<file path="config.mk">
export PLATFORM = asap7
export DESIGN_NAME = ram_stream_reader
export DESIGN_NICKNAME = d
export VERILOG_FILES = /design/src/rtl/ram_stream_reader.sv
export SDC_FILE = /design/constraint.sdc
export NUM_CORES = 1
export LEC_CHECK = 0
export BUFFER_PORTS_ARGS = -buffer_cell BUFx3_ASAP7_75t_R
export CORE_ASPECT_RATIO = 0.75
export CORE_MARGIN = 2.5
export CORE_UTILIZATION = 55
export CORNER = BC
export CTS_BUF_LIST = BUFx16f_ASAP7_75t_R
export DETAILED_ROUTE_END_ITERATION = 8
export GPL_ROUTABILITY_DRIVEN = 0
export MAX_ROUTING_LAYER = M5
export PLACE_DENSITY = 0.77
export SLEW_MARGIN = 0
export SYNTH_ARGS = -nofsm -noshare
export SYNTH_HDL_FRONTEND = slang
export SYNTH_SLANG_ARGS = --single-unit
</file>
<file path="constraint.sdc">
# times in ps, capacitances in fF
create_clock -name CLK -period 553 [get_ports CLK]
set_input_delay 110.6 -clock CLK [delete_from_list [all_inputs] [get_ports CLK]]
set_output_delay 110.6 -clock CLK [all_outputs]
set_load 2 [all_outputs]
</file>
<file path="src/rtl/ram_stream_reader.sv">
// Streams a contiguous RAM address range out as a valid/ready stream with a last-beat marker.
// Read issue is credit-limited so that in-flight reads plus buffered words never exceed the FIFO.
module ram_stream_reader #(
  parameter int DATA_WIDTH = 32,
  parameter int ADDR_WIDTH = 14,
  parameter int LEN_WIDTH  = 15,
  parameter int FIFO_DEPTH = 4
) (
  input  logic                  CLK,
  input  logic                  RST,
  input  logic                  start,
  input  logic [ADDR_WIDTH-1:0] base_addr,
  input  logic [LEN_WIDTH-1:0]  length,
  output logic                  busy,
  output logic                  done,
  output logic [ADDR_WIDTH-1:0] ram_addr,
  output logic                  ram_en,
  input  logic [DATA_WIDTH-1:0] ram_dout,
  output logic [DATA_WIDTH-1:0] m_tdata,
  output logic                  m_tvalid,
  input  logic                  m_tready,
  output logic                  m_tlast
);

  localparam int PTR_W = $clog2(FIFO_DEPTH);
  localparam logic [LEN_WIDTH-1:0] DEPTH_L = LEN_WIDTH'(FIFO_DEPTH);

  typedef enum logic [1:0] {IDLE, READ, DRAIN} state_t;

  state_t                state, state_d;
  logic [LEN_WIDTH-1:0]  len_q;
  logic [LEN_WIDTH-1:0]  issue_cnt;
  logic [LEN_WIDTH-1:0]  pop_cnt;
  logic [LEN_WIDTH-1:0]  in_flight;
  logic                  ram_last;
  logic                  cap_vld;
  logic                  cap_last;
  logic [PTR_W:0]        wr_ptr, rd_ptr;
  logic [DATA_WIDTH:0]   fifo_mem [FIFO_DEPTH];
  logic [DATA_WIDTH:0]   head;
  logic                  pop;
  logic                  credit;
  logic                  issue;
  logic                  issue_last;
  logic                  done_d;

  assign head     = fifo_mem[rd_ptr[PTR_W-1:0]];
  assign m_tvalid = (wr_ptr != rd_ptr);
  assign m_tdata  = head[DATA_WIDTH-1:0];
  assign m_tlast  = m_tvalid & head[DATA_WIDTH];
  assign busy     = (state != IDLE);
  assign pop      = m_tvalid & m_tready;

  // Outstanding words = issued reads not yet popped, counting a pop happening this cycle.
  assign in_flight = issue_cnt - pop_cnt - LEN_WIDTH'(pop);
  assign credit    = (in_flight < DEPTH_L);

  always_comb begin
    state_d    = state;
    issue      = 1'b0;
    issue_last = 1'b0;
    done_d     = 1'b0;
    unique case (state)
      IDLE: begin
        if (start) begin
          if (length == '0) begin
            done_d = 1'b1;
          end else begin
            issue      = 1'b1;
            issue_last = (length == LEN_WIDTH'(1));
            state_d    = issue_last ? DRAIN : READ;
          end
        end
      end
      READ: begin
        if (credit) begin
          issue      = 1'b1;
          issue_last = (issue_cnt + LEN_WIDTH'(1) == len_q);
          if (issue_last) state_d = DRAIN;
        end
      end
      DRAIN: begin
        if (pop && m_tlast) begin
          state_d = IDLE;
          done_d  = 1'b1;
        end
      end
      default: state_d = IDLE;
    endcase
  end

  always_ff @(posedge CLK) begin
    if (RST) state <= IDLE;
    else     state <= state_d;
  end

  always_ff @(posedge CLK) begin
    if (RST) begin
      done      <= 1'b0;
      ram_en    <= 1'b0;
      ram_addr  <= '0;
      ram_last  <= 1'b0;
      len_q     <= '0;
      issue_cnt <= '0;
      pop_cnt   <= '0;
      cap_vld   <= 1'b0;
      cap_last  <= 1'b0;
      wr_ptr    <= '0;
      rd_ptr    <= '0;
    end else begin
      done     <= done_d;
      ram_en   <= issue;
      ram_last <= issue_last;
      cap_vld  <= ram_en;
      cap_last <= ram_last;
      if (state == IDLE) begin
        if (start) len_q <= length;
        issue_cnt <= LEN_WIDTH'(issue);
        pop_cnt   <= '0;
        if (issue) ram_addr <= base_addr;
      end else begin
        if (issue) begin
          issue_cnt <= issue_cnt + LEN_WIDTH'(1);
          ram_addr  <= ram_addr + ADDR_WIDTH'(1);
        end
        if (pop) pop_cnt <= pop_cnt + LEN_WIDTH'(1);
      end
      if (cap_vld) wr_ptr <= wr_ptr + (PTR_W+1)'(1);
      if (pop)     rd_ptr <= rd_ptr + (PTR_W+1)'(1);
    end
  end

  // Storage needs no reset: occupancy is tracked entirely by the pointers.
  always_ff @(posedge CLK) begin
    if (cap_vld) fifo_mem[wr_ptr[PTR_W-1:0]] <= {cap_last, ram_dout};
  end

endmodule
</file>
### After elaboration in Yosys (flattened, before gate mapping)

Memory sizes are Yosys's and may differ from the RTL's. A register that Yosys moved wholly into a read port is not among the register bits.
Cells that the tools add are included.

| word-level totals | value |
|---|---|
| memory bits (writable) | 132 |
| register bits | 72 |
| logic and storage cells | 70 |
| memories kept | 1 |
| input bits | 65 |
| output and inout bits | 51 |

| cells by class | value |
|---|---|
| $add $sub $neg | 7 |
| muxes and demuxes | 28 |
| bitwise gates (word level) | 2 |
| equality and inequality tests | 10 |
| order comparisons | 1 |
| reduce and logical (&&, ||, !) cells | 8 |

Memories:

| memory | depth | bits a word | rd ports | clocked after Yosys merged registers in | write ports | RTL line | text |
|---|---|---|---|---|---|---|---|
| fifo_mem | 4 | 33 | 1 | 1 | 1 | 39 | `logic [DATA_WIDTH:0] fifo_mem [FIFO_DEPTH];` |

Operators by type and width:

| operator | count |
|---|---|
| 14-bit 2-to-1 mux | 3 |
| 15-bit by 1-bit adder with 15-bit output (second input constant) | 2 |
| 2-bit 2-to-1 mux | 8 |
| 15-bit by 1-bit equality test with 1-bit output (second input constant) | 1 |
| 15-bit equality test | 1 |
| 15-bit logical NOT | 1 |
| 15-bit by 3-bit less-than comparator with 1-bit output (second input constant) | 1 |
| 15-bit by 1-bit subtractor with 15-bit output | 1 |
| 15-bit subtractor | 1 |
| 14-bit by 1-bit adder with 14-bit output (second input constant) | 1 |
| 1-bit 2-to-1 mux | 13 |
| 2-bit != test (second input constant) | 5 |
| 3-bit by 1-bit adder with 3-bit output (second input constant) | 2 |
| 1-bit case mux with 2 select lines | 3 |
| 2-bit case mux with 3 select lines | 1 |
| 5-bit AND reduction | 1 |
| 2-bit nonzero test | 2 |
| 3-bit != test | 1 |
| 1-bit bitwise AND | 2 |
| 2-bit by 1-bit equality test with 1-bit output (second input constant) | 1 |
| 2-bit equality test (second input constant) | 1 |
| 2-bit logical NOT | 1 |
| 2-bit AND reduction | 1 |
| 2-bit OR reduction | 1 |
| 1-bit logical AND | 1 |

### Logic depth before layout (Yosys ltp)

Gate-level depths: netlist of run 1.

| logic depth | value |
|---|---|
| word-level depth | 8 |
| mapped depth | 13 |
| mapped depth without buffers | 11 |

### Worst setup path before layout of run 1

No wires, ideal clock.

| path | value |
|---|---|
| kind | input-to-reg |
| start point | in m_tready |
| end point | reg ram_addr[0] |
| required time | 537.8 ps |
| setup time | 15.2 ps |
| cell stages on the path | 11 |
| setup slack | 193.7 ps |
| data arrival time | 344.1 ps |
| buffers on the path | 1 |
| cell sequence | MAJx2 > OAI22x1 > OR3x1 > AO221x2 > AO32x1 > AND4x1 > AND4x2 > AO31x2 > BUFx4f > OA21x2 > OA211x2 |

| between the ends | value |
|---|---|
| cells in the longest elaborated chain, start to end | 5 |

RTL lines:

| what | RTL line | text |
|---|---|---|
| start: declaration | 21 | `input logic m_tready,` |
| 1-bit bitwise AND | 52 | `assign pop = m_tvalid & m_tready;` |
| 15-bit by 1-bit subtractor with 15-bit output | 55 | `assign in_flight = issue_cnt - pop_cnt - LEN_WIDTH'(pop);` |
| 15-bit by 3-bit less-than comparator with 1-bit output | 56 | `assign credit = (in_flight < DEPTH_L);` |
| 1-bit 2-to-1 mux | 76 | `if (credit) begin` |
| 1-bit case mux with 2 select lines | 63 | `unique case (state)` |
| end signal: assignment | 120 | `if (issue) ram_addr <= base_addr;` |
| end signal: assignment | 124 | `ram_addr <= ram_addr + ADDR_WIDTH'(1);` |
| end: declaration | 16 | `output logic [ADDR_WIDTH-1:0] ram_addr,` |

No other way between the ends.
A chain may end at the register's enable or synchronous reset.

==> impl_metrics.ini, run 1 <==
[routing]
vias = 11070
remaining_drc_errors = 0
wl_m2_mm = 1.241
antenna_left = 0
routed.top_layer = M5
finalWirelength_mm = 3.070
wl_m3_mm = 1.331
wire_per_inst_um = 2.055
first_iter_violations = 335
dr.pass1.iters = 4
avgViaCountPerCell = 7.410
m4_wirelength_um = 338

[logic_synthesis]
synth-seq-area-share_pct = 36.66
ys_top_cells_by_count = AO21x1, DFFHQNx1, NOR2x1
synth-seq-cells = 206
synth_async_sr_flop_share_pct = 0
yosysMostFrequentCell = AO21x1
syn_area_um2 = 163.9
avgSynthCellArea_um2 = 0.1227
synth_flop_cell = DFFHQNx1
yosys-top-cells-area = DFFHQNx1, AO21x1, NOR2x1, NAND2x1, OA211x2
yosys.area.top_type = DFFHQNx1
synth_nets = 1401
yosysWarnings = 1
synth_top_area_share_pct = 36.66
synth_cell_types = 46
syn_inst = 1336

[die]
ios = 116
die_h_um = 19.95
core_area_um2 = 289.7
die_w_um = 24.93
num_rows = 54
floorplan.initialDensity_pct = 56.56
die-area_um2 = 497.3

[worst_setup_path]
crit_path_max_incr_delay_ps = 79
path_max_fanout = 34
end_kind = output port
path_cells = BUFx3, INVx1, OA211x2, AO21x1, AND2x2, BUFx3
start_kind = flop
rrSetupSlack_ps = 140
r2r_cells = 11
cp.required_ps = 442
rr_startpoint = issue_cnt[7]
critPathKind = reg2out
crit_top_cell = BUFx3
cp.arrival_ps = 332
r2r-end = ram_addr[0]
slowest_stage = INVx1

[clock_tree]
cts_resized = 0
clkTransAtPathRegs_ps = 14
cts_buffer_depth = 3
clk_latency_ps = 52
htree_num_levels = 1
holdBufCountCts = 0
cts_tree = built
post-cts-setup-buffers = 0
clkSinkCount = 206
ctsRootBufferMaster = BUFx16f
cts_made_buffers = 12

[run]
cap_violations = 0

[pwr]
vdd_drop_max_mv = 3.650
total_power_uw = 2044
leakage_uw = 0.1157
pwr_density_cell_mw_per_mm2 = 11670

[global_routing]
grt_max_degree = 67
track_usage_pct = 9.331
overflow = 0
grt_pass1_wl_mm = 4.823
grt_pass1_vias = 9825

[sta]
slew_headroom_pct = 8.014
finalCritPeriodShare_pct = 80.05
hold_viol_final = 0
final.min_clock_period_ps = 442.7
setup-tns-final_ps = 0
finClkSkew_ps = 5.675
rsz0062_at_grt = no
maxSlewViolCount = 0
worst_pin_slew_ps = 294.4
finalSetupViolations = 0
fmax_mhz = 2259

[place]
io_buffers = 115
hpwlAfterDp_mm = 2.152

[finish]
area_growth_pct = 6.904
num-fill-cells = 1518
antenna_cells = 0
drive_gt1_share_pct = 26.05
nets = 1445

[min_path]
hold_class = reg2reg
worst_hold_startpoint = ram_last
holdPathEnd = cap_last
whs_path_depth = 1

[outcome]
status = finished clean
[per-stage QoR]
| stage | setup slack [ps] | cells | hold slack [ps] | utilization [%] | instance area, µm² |
|---|---|---|---|---|---|
| 6_report | 110.3 | 1494 | 33.98 | 60.46 | 175.2 |
| 5_1_grt | 98.64 | 1494 | 35.26 | 60.46 | 175.2 |
| 4_1_cts | 113.8 | 1494 | 34.23 | 60.46 | 175.2 |
| 3_5_place_dp | 130.7 | 1474 | 33.84 | 58.89 | 170.6 |
| 3_3_place_gp | 133.0 | 1474 | 34.01 | 58.89 | 170.6 |
| 2_1_floorplan | 193.7 | 1336 | 32.84 | - | 163.9 |
[layout by cell type (no fill, tap or decap), types with 2 or more instances in the layout]
master and n:
AOI21x1 20, XOR2x2 23, AO31x2 4, OA211x2 61, MAJx2 3, OR5x1 5, AND4x1 15, AOI211x1 3
OR2x2 15, XOR2x1 4, BUFx3 120, NAND3x1 4, INVx1 138, XNOR2x1 2, BUFx16f 13, OAI21x1 9
AND2x2 27, AO211x2 2, AND3x1 53, AO221x1 4, OR4x1 10, AOI22x1 2, DFFHQNx1 205, AND5x1 7
OA21x2 36, NOR2x1 180, OAI22x1 2, NAND2x1 85, OR3x1 37, AO32x1 10, INVx2 4, XNOR2x2 35
OR3x2 3, AO21x1 227, AND3x2 5
[final cells by class]
type                            instances  area, µm²  share of cell area [%]
Multi-Input combinational cell        903      90.78                   51.82
Tap cell                              108      3.149                   1.798
Inverter                              136      5.949                   3.396
Sequential cell                       206      60.10                   34.31
Clock buffer                           13      4.170                   2.380
Timing Repair Buffer                  121      10.64                   6.076
Clock inverter                          7     0.3937                  0.2247
[worst max-delay path, delay by kind of cell, from the launching register on]
| kind | cells | cell delay (ps) |
|---|---|---|
| AOI/OAI and AO/OA | 2 | 84 |
| buffers and inverters | 3 | 129 |
| DFF | 1 | 36 |
| and+or+nand+nor | 1 | 17 |
[layer usage]
layer,track usage (%),vias up
M1,-,4551
M2,17.26,5863
M3,12.95,547
M4,2.777,110
M5,2.138,0
M6,-,0
M7,-,-
[worst max path at each step]
| stage | end | startpoint | cells past startpoint | slack [ps] |
|---|---|---|---|---|
| floorplan | ram_addr[0] | m_tready | 11 | 194 |
| global placement | ram_addr[0] | m_tready | 11 | 133 |
| detailed placement | ram_addr[0] | m_tready | 11 | 131 |
| CTS | m_tlast | flop | 6 | 114 |
| global route | m_tlast | flop | 6 | 99 |
| finish | m_tlast | flop | 6 | 110 |
[flip-flops by register name (all words and copies together) (netlist names), named ones only]
| signal | count |
|---|---|
| cap_last | 1 |
| cap_vld | 1 |
| done | 1 |
| fifo_mem | 132 |
| issue_cnt | 15 |
| len_q | 15 |
| pop_cnt | 15 |
| ram_addr | 14 |
| ram_en | 1 |
| ram_last | 1 |
| rd_ptr | 3 |
| state | 2 |
| wr_ptr | 3 |
[kinds of logic (layout without fill, tap and decap cells)]
logic type                 after synthesis  in the layout  synth area share, %
DFF                                    206            206                36.66
xor gates and xnor gates                64             64                6.317
buffers and inverters                  227            277                7.981
adders and majority gates                3              3               0.2402
AOI/OAI and AO/OA                      385            385                23.87
and+or+nand+nor                        451            451                24.93
[power by group]
part | switching [µW] | internal, µW | leakage, µW
registers | 107 | 800 | 0.0335
clock network | 196 | 219 | 0.00445
logic | 325 | 396 | 0.0777
No activity file was read; power rests on OpenSTA's default activity.
==> run 2, diff against run 1 <==
--- a/config.mk
+++ b/config.mk
@@ -5,6 +5,7 @@
 export SDC_FILE = /design/constraint.sdc
 export NUM_CORES = 1
 export LEC_CHECK = 0
+export ABC_AREA = 1
 export BUFFER_PORTS_ARGS = -buffer_cell BUFx3_ASAP7_75t_R
 export CORE_ASPECT_RATIO = 0.75
 export CORE_MARGIN = 2.5
@@ -14,7 +15,7 @@
 export DETAILED_ROUTE_END_ITERATION = 8
 export GPL_ROUTABILITY_DRIVEN = 0
 export MAX_ROUTING_LAYER = M5
-export PLACE_DENSITY = 0.77
+export PLACE_DENSITY = 0.8
 export SLEW_MARGIN = 0
 export SYNTH_ARGS = -nofsm -noshare
 export SYNTH_HDL_FRONTEND = slang
==> constraint.sdc (replaced) <==
# times in ps, capacitances in fF
create_clock -name CLK -period 360 [get_ports CLK]
set_input_delay 72 -clock CLK [delete_from_list [all_inputs] [get_ports CLK]]
set_output_delay 72 -clock CLK [all_outputs]
set_load 2 [all_outputs]
==> impl_metrics.ini, run 2 <==
[clock_tree]
clk_latency_ps = 54
clkTransAtPathRegs_ps = 16
holdBufCountCts = 0
htree_num_levels = 1
cts_buffer_depth = 3
cts_made_buffers = 12
clkSinkCount = 206
post-cts-setup-buffers = 0
cts_tree = built
ctsRootBufferMaster = BUFx16f

[min_path]
worst_hold_startpoint = ram_dout[27]
hold_class = in2reg

[logic_synthesis]
yosysWarnings = 1
synth_flop_cell = DFFHQNx1
ys_top_cells_by_count = NAND2x1, DFFHQNx1, AO21x1
yosysMostFrequentCell = NAND2x1
avgSynthCellArea_um2 = 0.1230
synth_top_area_share_pct = 35.61
syn_inst = 1372
synth_nets = 1437
synth-seq-cells = 206
syn_area_um2 = 168.7
yosys-top-cells-area = DFFHQNx1, NAND2x1, AO21x1, NOR2x1, OA21x2
synth_cell_types = 40
synth_async_sr_flop_share_pct = 0
yosys.area.top_type = DFFHQNx1
synth-seq-area-share_pct = 35.61

[pwr]
pwr_density_cell_mw_per_mm2 = 14390
leakage_uw = 0.1200
vdd_drop_max_mv = 6.218
total_power_uw = 2635

[sta]
rsz0062_at_grt = no
fmax_mhz = 2911
finClkSkew_ps = 5.074
hold_ws_ps = 32.73
maxSlewViolCount = 0
setup-tns-final_ps = 0
final.min_clock_period_ps = 343.5
hold_viol_final = 0
worst_pin_slew_ps = 165.5
finalCritPeriodShare_pct = 95.41
slew_headroom_pct = 48.27
fin_ws_ps = 16.51
finalSetupViolations = 0

[global_routing]
grt_pass1_vias = 10250
overflow = 0
track_usage_pct = 9.652
grt_max_degree = 67
grt_pass1_wl_mm = 5.137

[worst_setup_path]
rrSetupSlack_ps = 17
r2r_cells = 19
start_kind = flop
end_kind = flop
rr_startpoint = issue_cnt[3]
path_max_fanout = 20
crit_start = issue_cnt[3]
r2r-end = ram_addr[4]
cp.required_ps = 405
critPathKind = reg2reg
cp.arrival_ps = 388
crit_end = ram_addr[4]

[die]
die_h_um = 20.17
core_area_um2 = 299.1
floorplan.initialDensity_pct = 56.40
num_rows = 55
ios = 116
die-area_um2 = 508.7
die_w_um = 25.22

[outcome]
status = finished clean

[place]
hpwlAfterDp_mm = 2.382
place_ws_ps = 13.96
io_buffers = 115
dp.cells = 1544

[routing]
wire_per_inst_um = 2.061
finalWirelength_mm = 3.221
antenna_left = 0
wl_m3_mm = 1.405
remaining_drc_errors = 0
avgViaCountPerCell = 7.205
m4_wirelength_um = 335
wl_m2_mm = 1.373
dr.pass1.iters = 4
first_iter_violations = 205
vias = 11260

[finish]
largest_reg_flops = 132
drive_gt1_share_pct = 27.32
num-fill-cells = 1531
nets = 1513
layout_common_cells = NAND2x1, DFFHQNx1, AO21x1
area_growth_pct = 8.547
antenna_cells = 0
fin_cells = 1563
final_common_cell = NAND2x1

[run]
cap_violations = 0
run 2: kinds of logic after synthesis:
family,share of synthesized area [%]
AO/OA/AOI/OAI,25.11
AND/OR/NAND/NOR,26.64
flip-flops,35.61
buffers and inverters,7.476
XOR/XNOR,5.177
run 2: per-layer routing:
metal	vias to the layer above	track usage, %	share of wire, %
M1	4597	-	-
M2	6044	18.58	43
M3	524	13.36	44
M4	96	2.701	10
M5	0	1.544	3.4
M6	0	-	0
M7	-	-	0
run 2: where the power goes:
group          internal [µW]  switching (µW)
clock                    363             314
combinational            439             365
sequential              1070            88.5
run 2: worst min-delay path by stage:
stage,slack [ps],depth (start not counted),to
6_report,33,2,fifo_mem[3][27]
5_1_grt,30,2,fifo_mem[3][27]
4_1_cts,31,2,fifo_mem[3][25]
3_5_place_dp,36,1,cap_last
3_3_place_gp,36,1,cap_last
2_1_floorplan,33,1,cap_last
run 2: per-stage QoR:
| stage | utilization (%) | area, µm² |
|---|---|---|
| after floorplan | - | 168.7 |
| after global placement | 59.59 | 178.2 |
| after detailed placement | 59.59 | 178.2 |
| after CTS | 61.21 | 183.1 |
| after global routing | 61.22 | 183.1 |
| final | 61.22 | 183.1 |
run 2: area by class of cell:
type | count | area, µm² | area share (%)
clock buffer | 14 | 4.491 | 2.452
inverter | 129 | 5.832 | 3.185
timing repair buffer | 143 | 12.92 | 7.054
sequential | 206 | 60.10 | 32.82
clock inverter | 5 | 0.3791 | 0.2070
multi-input combinational | 956 | 96.20 | 52.53
tap | 110 | 3.208 | 1.752
run 2: worst max-delay path: stages (launching register included):
cell and delay, ps:
DFFHQNx2 54, INVx4 17, NOR2x2 14, INVx1 11, NAND2x1 10, NAND2x2 15
INVx2 11, OR4x1 29, NOR2x1 11, NAND2x1 8, NAND2x1 14, XOR2x1 18
AOI21x1 9, NAND2x1 12, NOR2x2 14, NAND2x2 13, NAND2x2 12, BUFx6f 20
AND2x2 23, NOR2x1 7
run 2: repair_timing:
| item | CTS | global route |
|---|---|---|
| gates resized for setup | 0 | 2 |
| endpoints found under the hold margin | 0 | 0 |
| setup endpoints to repair | 0 | 18 |
==> run 3, diff against run 2 <==
--- a/config.mk
+++ b/config.mk
@@ -8,7 +8,7 @@
 export ABC_AREA = 1
 export BUFFER_PORTS_ARGS = -buffer_cell BUFx3_ASAP7_75t_R
 export CORE_ASPECT_RATIO = 0.75
-export CORE_MARGIN = 2.5
+export CORE_MARGIN = 3
 export CORE_UTILIZATION = 55
 export CORNER = BC
 export CTS_BUF_LIST = BUFx16f_ASAP7_75t_R
==> impl_metrics.ini, run 3 (synthesis results as in run 2) <==
[outcome]
status = finished clean

[global_routing]
track_usage_pct = 9.051
grt_pass1_vias = 10190
grt_max_degree = 67
grt_pass1_wl_mm = 5.260
overflow = 0

[die]
ios = 116
floorplan.initialDensity_pct = 56.25
die_h_um = 21.17
core_area_um2 = 299.9
die_w_um = 26.22
num_rows = 55
die-area_um2 = 555.1

[finish]
largest_reg_flops = 132
antenna_cells = 0
fin_cells = 1565
drive_gt1_share_pct = 27.35
layout_common_cells = NAND2x1, DFFHQNx1, AO21x1
area_growth_pct = 8.444
final_common_cell = NAND2x1
nets = 1514

[routing]
antenna_left = 0
remaining_drc_errors = 0
vias = 11280
avgViaCountPerCell = 7.205
m4_wirelength_um = 420
first_iter_violations = 215
finalWirelength_mm = 3.332
wl_m2_mm = 1.412
wl_m3_mm = 1.381
wire_per_inst_um = 2.129
dr.pass1.iters = 4

[worst_setup_path]
cp.arrival_ps = 391
start_kind = flop
slowest_stage = DFFHQNx1
cp.required_ps = 402
critPathKind = reg2reg
end_kind = flop
crit_path_max_incr_delay_ps = 59
path_max_fanout = 6
path_cells = NOR2x1, NAND3x2, NOR3x1, NAND3x2, NOR3x1, NAND3x2, NOR2x1, XOR2x2, XOR2x2, NOR2x1, NAND3x1, AOI21x1, AOI21x1

[clock_tree]
post-cts-setup-buffers = 0
cts_buffer_depth = 3
clk_latency_ps = 52
clkTransAtPathRegs_ps = 14
ctsRootBufferMaster = BUFx16f
clkSinkCount = 206
holdBufCountCts = 0
cts_resized = 0
htree_num_levels = 1
cts_made_buffers = 12
cts_tree = built

[sta]
final.min_clock_period_ps = 348.2
slew_headroom_pct = 56.62
worst_pin_slew_ps = 138.8
hold_viol_final = 0
fin_ws_ps = 11.80
finClkSkew_ps = 4.712
setup-tns-final_ps = 0
rsz0062_at_grt = no
maxSlewViolCount = 0
finalSetupViolations = 0
finalCritPeriodShare_pct = 96.72
fmax_mhz = 2872
hold_ws_ps = 32.79

[place]
dp.cells = 1545
hpwlAfterDp_mm = 2.485
place_ws_ps = 13.61
io_buffers = 115

[pwr]
pwr_density_cell_mw_per_mm2 = 14320
total_power_uw = 2619
vdd_drop_max_mv = 6.298
leakage_uw = 0.1196

[min_path]
hold_class = reg2reg

[run]
cap_violations = 0
## run 3: area by class of cell
class	count	area, µm²
Fill cell	1563	117.0
Multi-Input combinational cell	956	96.20
Sequential cell	206	60.07
Timing Repair Buffer	144	12.95
Inverter	129	5.832
Clock buffer	13	4.170
Tap cell	110	3.208
Clock inverter	7	0.5249
## run 3: report_power, final
group	switching, µW	total (µW)	internal, µW
registers	89.0	1150	1070
logic	367	806	439
clock network	317	658	341
## run 3: per-stage QoR
step	instance area [µm²]	util (%)
2_1_floorplan	168.7	-
3_3_place_gp	178.3	59.44
3_5_place_dp	178.3	59.44
4_1_cts	183.0	61.00
5_1_grt	183.0	61.00
6_report	183.0	61.00
## run 3: critical path: cells and delay by family (launching register included)
| family | cells | cell delay (ps) |
|---|---|---|
| flops | 1 | 59 |
| compound gates | 2 | 19 |
| simple gates | 9 | 199 |
| xor+xnor | 2 | 57 |
## run 3: worst paths after layout
check	endpoint	startpoint	depth (start not counted)	slack, ps
max	state[0]	issue_cnt[1]	13	12
min	cap_last	ram_last	1	33
max reg2reg	state[0]	issue_cnt[1]	13	12
min reg2reg	cap_last	ram_last	1	33
## run 3: layer usage
| metal | GRT usage [%] | vias to the layer above | part of all wire (%) |
|---|---|---|---|
| M5 | 1.523 | 0 | 3.5 |
| M7 | - | - | 0 |
| M2 | 17.53 | 6048 | 42 |
| M3 | 11.99 | 537 | 41 |
| M1 | - | 4600 | - |
| M6 | - | 0 | 0 |
| M4 | 3.034 | 91 | 13 |
